--- src/rtl/balance_pkg.sv ---
// Shared constants for the balance PID controller:
// mode encodings, FSM state type and term-enable helpers.
package balance_pkg;

  localparam logic [1:0] MODE_P   = 2'b00;
  localparam logic [1:0] MODE_PD  = 2'b01;
  localparam logic [1:0] MODE_PI  = 2'b10;
  localparam logic [1:0] MODE_PID = 2'b11;

  typedef enum logic [1:0] {
    S_IDLE = 2'd0,
    S_ERR  = 2'd1,
    S_MUL  = 2'd2,
    S_OUT  = 2'd3
  } state_t;

  function automatic logic use_i(input logic [1:0] m);
    return (m == MODE_PI) || (m == MODE_PID);
  endfunction

  function automatic logic use_d(input logic [1:0] m);
    return (m == MODE_PD) || (m == MODE_PID);
  endfunction

endpackage

--- src/rtl/pid_sat.sv ---
// Signed saturator: clamps din to [MINV, MAXV] and narrows it.
// Ports: din (IN_W signed), dout (OUT_W signed), clip (limit hit).
module pid_sat #(
  parameter int     IN_W  = 17,
  parameter int     OUT_W = 16,
  parameter longint MAXV  = (longint'(1) <<< (OUT_W - 1)) - 1,
  parameter longint MINV  = -MAXV - 1
) (
  input  logic signed [IN_W-1:0]  din,
  output logic signed [OUT_W-1:0] dout,
  output logic                    clip
);

  localparam logic signed [IN_W-1:0] HI = IN_W'(MAXV);
  localparam logic signed [IN_W-1:0] LO = IN_W'(MINV);

  always_comb begin
    dout = din[OUT_W-1:0];
    clip = 1'b0;
    if (din > HI) begin
      dout = HI[OUT_W-1:0];
      clip = 1'b1;
    end else if (din < LO) begin
      dout = LO[OUT_W-1:0];
      clip = 1'b1;
    end
  end

endmodule

--- src/rtl/balance_pid_ctrl.sv ---
// Four-state PID controller: error/integrator, products+sum, output.
// Ports: clk, rst, in_valid, sensor, setpoint, kp, ki, kd, mode,
// int_clr in; pwm, out_valid, sat_flag, busy out.
module balance_pid_ctrl
  import balance_pkg::*;
#(
  parameter int DATA_W  = 16,
  parameter int COEF_W  = 16,
  parameter int FRAC    = 8,
  parameter int OUT_W   = 16,
  parameter int INT_LIM = 2**(DATA_W+2) - 1
) (
  input  logic              clk,
  input  logic              rst,
  input  logic              in_valid,
  input  logic [DATA_W-1:0] sensor,
  input  logic [DATA_W-1:0] setpoint,
  input  logic [COEF_W-1:0] kp,
  input  logic [COEF_W-1:0] ki,
  input  logic [COEF_W-1:0] kd,
  input  logic [1:0]        mode,
  input  logic              int_clr,
  output logic [OUT_W-1:0]  pwm,
  output logic              out_valid,
  output logic              sat_flag,
  output logic              busy
);

  localparam int E_W  = DATA_W + 1;
  localparam int D_W  = DATA_W + 2;
  localparam int I_W  = DATA_W + 3;
  localparam int PP_W = COEF_W + E_W;
  localparam int PI_W = COEF_W + I_W;
  localparam int PD_W = COEF_W + D_W;
  localparam int S_W  = PI_W + 2;

  state_t state, state_nxt;

  logic [DATA_W-1:0]        sens_q, setp_q;
  logic signed [COEF_W-1:0] kp_q, ki_q, kd_q;
  logic [1:0]               mode_q;
  logic signed [E_W-1:0]    err_q, last_err;
  logic signed [D_W-1:0]    derr_q;
  logic signed [I_W-1:0]    integ;
  logic                     first;

  logic signed [E_W-1:0]    err_c;
  logic signed [D_W-1:0]    derr_c;
  logic signed [I_W:0]      integ_sum;
  logic signed [I_W-1:0]    integ_sat, integ_nxt;
  logic                     integ_clip;

  logic signed [PP_W-1:0]   p_c;
  logic signed [PI_W-1:0]   i_c;
  logic signed [PD_W-1:0]   d_c;
  logic signed [S_W-1:0]    sum_c, sum_sh;
  logic signed [OUT_W-1:0]  pwm_c;
  logic                     sat_c;

  // FSM
  always_ff @(posedge clk) begin
    if (rst) state <= S_IDLE;
    else     state <= state_nxt;
  end

  always_comb begin
    state_nxt = state;
    unique case (state)
      S_IDLE: if (in_valid) state_nxt = S_ERR;
      S_ERR:  state_nxt = S_MUL;
      S_MUL:  state_nxt = S_OUT;
      S_OUT:  state_nxt = S_IDLE;
      default: state_nxt = S_IDLE;
    endcase
  end

  assign busy = (state != S_IDLE);

  // error stage
  always_comb begin
    err_c = $signed({1'b0, sens_q}) - $signed({1'b0, setp_q});
    derr_c = '0;
    if (!first)
      derr_c = $signed({err_c[E_W-1], err_c})
             - $signed({last_err[E_W-1], last_err});
    integ_sum = $signed({integ[I_W-1], integ})
              + $signed({{3{err_c[E_W-1]}}, err_c});
  end

  pid_sat #(
    .IN_W (I_W + 1),
    .OUT_W(I_W),
    .MAXV (longint'(INT_LIM)),
    .MINV (-longint'(INT_LIM))
  ) u_int_sat (
    .din (integ_sum),
    .dout(integ_sat),
    .clip(integ_clip)
  );

  assign integ_nxt = integ_clip ? integ_sat
                                : integ_sum[I_W-1:0];

  // product/sum stage; result lands in pwm as OUT is entered,
  // so out_valid and the new pwm appear in the same cycle
  always_comb begin
    p_c = PP_W'(kp_q) * PP_W'(err_q);
    i_c = '0;
    d_c = '0;
    if (use_i(mode_q)) i_c = PI_W'(ki_q) * PI_W'(integ);
    if (use_d(mode_q)) d_c = PD_W'(kd_q) * PD_W'(derr_q);
    sum_c  = S_W'(p_c) + S_W'(i_c) + S_W'(d_c);
    sum_sh = sum_c >>> FRAC;
  end

  pid_sat #(
    .IN_W (S_W),
    .OUT_W(OUT_W)
  ) u_out_sat (
    .din (sum_sh),
    .dout(pwm_c),
    .clip(sat_c)
  );

  // datapath registers
  always_ff @(posedge clk) begin
    if (rst) begin
      sens_q    <= '0;
      setp_q    <= '0;
      kp_q      <= '0;
      ki_q      <= '0;
      kd_q      <= '0;
      mode_q    <= MODE_P;
      err_q     <= '0;
      derr_q    <= '0;
      last_err  <= '0;
      integ     <= '0;
      first     <= 1'b1;
      pwm       <= '0;
      out_valid <= 1'b0;
      sat_flag  <= 1'b0;
    end else begin
      out_valid <= 1'b0;
      if (state == S_IDLE && in_valid) begin
        sens_q <= sensor;
        setp_q <= setpoint;
        kp_q   <= $signed(kp);
        ki_q   <= $signed(ki);
        kd_q   <= $signed(kd);
        mode_q <= mode;
      end
      if (state == S_ERR) begin
        err_q    <= err_c;
        derr_q   <= derr_c;
        last_err <= err_c;
        first    <= 1'b0;
        if (use_i(mode_q)) integ <= integ_nxt;
      end
      if (state == S_MUL) begin
        pwm       <= pwm_c;
        sat_flag  <= sat_c;
        out_valid <= 1'b1;
      end
      // clear overrides any same-cycle history update
      if (int_clr) begin
        integ    <= '0;
        last_err <= '0;
        first    <= 1'b1;
      end
    end
  end

endmodule
--- config.mk ---
export PLATFORM = ihp-sg13g2
export DESIGN_NAME = balance_pid_ctrl
export DESIGN_NICKNAME = d
export VERILOG_FILES = /design/src/rtl/balance_pkg.sv /design/src/rtl/pid_sat.sv /design/src/rtl/balance_pid_ctrl.sv
export SDC_FILE = /design/constraint.sdc
export NUM_CORES = 2
export LEC_CHECK = 0
export ABC_AREA = 1
export BUFFER_PORTS_ARGS = -buffer_cell sg13g2_buf_2
export CORE_MARGIN = 20
export CORE_UTILIZATION = 62
export CTS_BUF_LIST = sg13g2_buf_8
export DETAILED_ROUTE_END_ITERATION = 10
export GPL_TIMING_DRIVEN = 0
export PLACE_DENSITY = 0.75
export REMOVE_ABC_BUFFERS = 1
export SKIP_CTS_REPAIR_TIMING = 1
export SLEW_MARGIN = 20
export SYNTH_ARGS = -nofsm -noshare
export SYNTH_HDL_FRONTEND = slang
export SYNTH_HIERARCHICAL = 1
export SYNTH_SLANG_ARGS = --single-unit
--- constraint.sdc ---
create_clock -name clk -period 8.35 [get_ports clk]
set_input_delay 0.835 -clock clk [delete_from_list [all_inputs] [get_ports clk]]
set_output_delay 0.835 -clock clk [all_outputs]
set_load 0.02 [all_outputs]
After elaboration in Yosys (flattened, before gate mapping):

Index checks and enable logic that the tools add are counted.

* register bits after elaboration: 174

* multipliers: 3
* reduce and logical (&&, ||, !) cells: 7
* add/subtract/negate cells: 5
* magnitude comparators: 4
* equality and inequality tests: 7
* mux-type cells: 15

Operator list (count)
* $mux W19: 3
* $add A36 B34 Y37: 1
* $add A33 B35 Y36: 1
* $mul A16 B19 Y35: 1
* $mux W35: 1
* $mul A16 B18 Y34: 1
* $mux W34: 1
* $mul A16 B17 Y33: 1
* $mux W16: 2
* $gt A29 B16 Y1 const B: 1
* $lt A29 B16 Y1 const B: 1
* $add A19 B17 Y20: 1
* $gt A20 B19 Y1 const B: 1
* $lt A20 B19 Y1 const B: 1
* $mux W18: 1
* $sub A17 B17 Y18: 1
* $sub A16 B16 Y17: 1
* $eq A2 B2 Y1 const B: 4
* $pmux W2 S4: 1
* $mux W1: 5
* $eq A2 B1 Y1 const B: 2
* $logic_not A2 Y1: 1
* $logic_or A1 B1 Y1: 2
* $mux W2: 1
* other kinds (5): 5

Depth between registers and ports, before layout:

* depth after elaboration: 8
* mapped depth: 95
* mapped depth without buffers: 86

Modules after synthesis:

Netlist, hierarchy kept.

Modules (own cells, without submodules)
* balance_pid_ctrl: times used 1, sequential area each 8524.1 um2, cells an instance 9167, area each 93454.2 um2
* pid_sat at u_out_sat: times used 1, sequential area each 0.0 um2, cells an instance 71, area each 684.0 um2
* pid_sat at u_int_sat: times used 1, sequential area each 0.0 um2, cells an instance 62, area each 551.6 um2

Worst setup path after synthesis:

Ideal clock, no wire load.

* path type: register to register
* start: reg integ[3]
* end: reg pwm[10]
* path buffers: 13
* stages on the path, launching flop included: 78
* setup time: 0.124 ns
* data arrival time: 6.358 ns
* slack: 1.868 ns
* clock period less this slack: 6.482 ns
* cells stage by stage: dfrbpq_1 buf_16 buf_16 nand2_1 xnor2_1 xnor2_1 xnor2_1 xnor2_1 xor2_1 xnor2_1 nand2b_1 nand2b_1 xnor2_1 xnor2_1 xnor2_1 xnor2_1 and2_1 buf_1 [42 not listed] nand2_1 nand2_2 nand3_1 nand2_2 nand2b_1 nand2_2 a21oi_2 nand2_1 nor2_2 nand2_1 nor2_2 nand2_2 nand2_2 buf_8 nand2_2 nand2_2 o21ai_1 a21oi_1

* longest elaborated chain between the ends: 7
* elaborated cells on any way between the ends: 8

Ends and longest elaborated chain
* start, declared: RTL line balance_pid_ctrl.sv:44 `logic signed [I_W-1:0] integ;`
* start signal, assigned: RTL line balance_pid_ctrl.sv:157 `if (use_i(mode_q)) integ <= integ_nxt;`
* $mul A16 B19 Y35 (*): RTL line balance_pid_ctrl.sv:110 `if (use_i(mode_q)) i_c = PI_W'(ki_q) * PI_W'(integ);`
* $mux W35 (*): RTL line balance_pid_ctrl.sv:110
* $add A33 B35 Y36 (*): RTL line balance_pid_ctrl.sv:112 `sum_c = S_W'(p_c) + S_W'(i_c) + S_W'(d_c);`
* $add A36 B34 Y37 (*): RTL line balance_pid_ctrl.sv:112
* via sum_c[34]: RTL line balance_pid_ctrl.sv:56 `logic signed [S_W-1:0] sum_c, sum_sh;`
* $lt A29 B16 Y1: RTL line pid_sat.sv:23 `end else if (din < LO) begin`
* $mux W16: RTL line pid_sat.sv:23
* $mux W16 (*): RTL line pid_sat.sv:20 `if (din > HI) begin`
* via pwm_c[10]: RTL line balance_pid_ctrl.sv:57 `logic signed [OUT_W-1:0] pwm_c;`
* end signal, assigned: RTL line balance_pid_ctrl.sv:160 `pwm <= pwm_c;`
* end, declared: RTL line balance_pid_ctrl.sv:23 `output logic [OUT_W-1:0] pwm,`

Mark *: on every way through the listed nets, which the timed path passes. The rest lies on a longest branch.
A chain may end at the register's enable or synchronous reset.

Worst setup path in the final report:

* start: reg derr_q[2]
* end: reg pwm[7]

* longest elaborated chain between the ends: 6
* elaborated cells on any way between the ends: 7

Ends and longest elaborated chain
* start, declared: RTL line balance_pid_ctrl.sv:43 `logic signed [D_W-1:0] derr_q;`
* start signal, assigned: RTL line balance_pid_ctrl.sv:154 `derr_q <= derr_c;`
* $mul A16 B18 Y34 (*): RTL line balance_pid_ctrl.sv:111 `if (use_d(mode_q)) d_c = PD_W'(kd_q) * PD_W'(derr_q);`
* $mux W34 (*): RTL line balance_pid_ctrl.sv:111
* $add A36 B34 Y37 (*): RTL line balance_pid_ctrl.sv:112
* via sum_c[34]: RTL line balance_pid_ctrl.sv:56
* $lt A29 B16 Y1: RTL line pid_sat.sv:23
* $mux W16: RTL line pid_sat.sv:23
* $mux W16 (*): RTL line pid_sat.sv:20
* via pwm_c[7]: RTL line balance_pid_ctrl.sv:57

Marked as above.

==> results by group <==
Worst setup path
  • CP Capture Type: flip-flop
  • WP data arrival: slightly below 8 ns
  • R2R cell count: 79
  • Crit Path Max Fanout: 8
  • Slowest Stage Delay on Critical Path: 0.24 ns
  • Critical Path Start Type: flip-flop
  • Kind of critical path: reg -> reg
  • Top delay family on crit path: simple AND/OR/NAND/NOR gates
  • Crit path buffers/inverters: 13
  • CP max-delay cell: dfrbpq_2
  • Critical Path Most Common Cell: nand2_2
  • Stages on worst setup path: between 70 and 80
  • Crit path required time: about 8.6 ns

Finish
  • Area growth syn-to-layout: 1.59%
  • Fill cells: around 8600
  • Share of cells above drive strength 1: between 7 and 8%
  • # diodes: 0
  • Layout Nets: just under 10000

Timing
  • Crit share post-route: roughly 90%
  • Clk_skew: between 0.02 and 0.025 ns
  • Final Max Tran Viols: 0
  • Max-fanout violation count: 1
  • Worst hold slack: around 0.28 ns
  • Final WS setup: ~0.64 ns
  • Sum Neg Setup Slack: 0 ns
  • Rel. slew slack: 70.9%
  • Worst-Margin Slew: roughly 0.73 ns
  • F_max: approximately 130 MHz
  • Post-layout min period: around 7.7 ns
  • Final setup violation count: 0
  • Hold Vio Cnt, Final: 0

Synth
  • Post-synth top cells: 1903 x nand2_1, 1097 x inv_1, 914 x xnor2_1, 747 x xor2_1, 730 x a21oi_1
  • Synth Cell Area: 94700 um^2
  • Leading post-synthesis cells by cell area: nand2_1 15%, xnor2_1 14%, xor2_1 11%
  • Cell with the most instances after synthesis: nand2_1
  • Synth Area per Inst: about 10 um^2
  • Synth Flop Type: dfrbpq_1
  • Yosys top cell by area: nand2_1
  • Sequential area share after synthesis: 9.00%
  • Yosys top cell area share: around 15%
  • Warnings, synthesis: 5
  • Synthesis-stage register bit count: 174
  • Syn Inst Count: 9300
  • Yosys cell types: 37

Job
  • Max_cap viols: 0

Route
  • Metal2 Routed Length: a little under 100000 um
  • TritonRoute pass-1 iters: 5
  • Vias per cell: between 5 and 6
  • Wire per inst: 21.9 um
  • Routed wl Metal4: roughly 16000 um
  • Routed length on Metal3: roughly 94000 um
  • Final ANT Viol Nets: 0
  • DRT iter0 DRCs: 3405
  • Final wirelength: roughly 210000 um
  • DRC: 0
  • Via count: 55139

CTS
  • Clock root buffer: buf_8
  • Total number of H-tree levels: 5
  • CTS buffer count: ~50
  • Clock Sinks: between 150 and 200
  • Clk pin slew, worst setup/hold paths: roughly 0.030 ns
  • Clock latency on the worst-skew pair: 0.35 ns
  • CTS tree: done
  • CTS Buffer Depth: 3

Power and ir drop
  • Worst vdd ir: roughly 4500 uV
  • PD cells: 42.4 nW/um^2
  • Pleak: 3760 nW

Floorplanning
  • Std cell rows: between 100 and 150
  • # Taps: 0
  • Starting Density: about 63%
  • Die W: around 430 um
  • Die Y: 431 um
  • Ports: approximately 110
  • Core Area: approximately 150000 um^2
  • Die area: 186000 um^2

Place
  • Port bufs: between 100 and 150
  • Dpl ws: -0.587 ns
  • Routability cong.: between 0.4 and 0.5
  • DP HPWL: about 180000 um

Global route
  • Overflow left after global routing: 0
  • Initial antenna violation count: 0
  • Total track usage: 14.3%
  • Vias in the first global route: 51741
  • Largest net degree at the start of global routing: 17
  • First-pass GRT wire length: 323000 um

Run status
  • Run status: finished, violations left
  • Failing checks: fanout limit

Worst hold path
  • Hold crit path type: reg -> reg
  • Hold Path Depth: 1
-- final timing paths --
path / start / to / slack, ns
max: derr_q[2] / pwm[7] / 0.64
min: state[0] / state[0] / 0.28
max reg2reg: derr_q[2] / pwm[7] / 0.64
min reg2reg: state[0] / state[0] / 0.28
-- cells in the final DEF, fill, tap and decap left out, types with 158 or more instances in the layout --
cell	netlist	final
a21o_1	182	182
nand2b_1	283	281
dfrbpq_1	174	158
nand2_1	1903	1898
and2_1	223	223
nand3_1	707	707
buf_1	291	401
nor2b_1	172	169
xnor2_1	914	914
inv_1	1097	1109
nand2_2	301	306
tiehi	1	174
nor2_1	644	643
a21oi_1	730	729
xor2_1	747	747
o21ai_1	328	328
-- metal layers --
metal   part of all wire, %  global-route usage [%]  up-vias
Metal2                   47                    32.9    23930
Metal5                 0.53                   0.117        -
Metal3                   45                    24.2     2014
Metal4                  7.7                   0.847       69
Metal1                    -                       -    29126
-- sequential cells by signal (all words and copies together), names as in the netlist, 17 cells and up --
register and count:
integ 19, derr_q 18, err_q 17, last_err 17
-- metrics by stage --
step,instance area [um^2],util [%],instances,power (mW)
2_1_floorplan,89600,-,8903,2.76
5_1_grt,96200,63.9,9579,4.34
6_report,96200,63.9,9579,4.08
4_1_cts,94900,63.1,9501,4.02
3_3_place_gp,90600,60.2,9007,3.12
3_5_place_dp,93700,62.3,9438,3.26
-- cells by family after synthesis --
group | after synthesis | share of synthesized area (%)
AND/OR/NAND/NOR | 4443 | 38.7
buffers and inverters | 1709 | 13.3
XOR/XNOR | 1661 | 25.5
AO/OA/AOI/OAI | 1312 | 13.5
flip-flops | 174 | 9.00
other | 1 | 0.00766
-- area by class of cell --
cell class,instances,area (um^2),share of cell area (%)
Clock buffer,49,1160,1.20
Clock inverter,14,76.2,0.0792
Inverter,1139,6310,6.56
Multi-Input combinational cell,7416,73600,76.5
Sequential cell,174,8550,8.89
Tie cell,174,1260,1.31
Timing Repair Buffer,613,5260,5.47
-- where the power goes --
group          switching (mW)  internal, mW
combinational            1.30         0.767
clock                   0.323         0.437
sequential             0.0426          1.20
(Power assumes the default switching activity.)
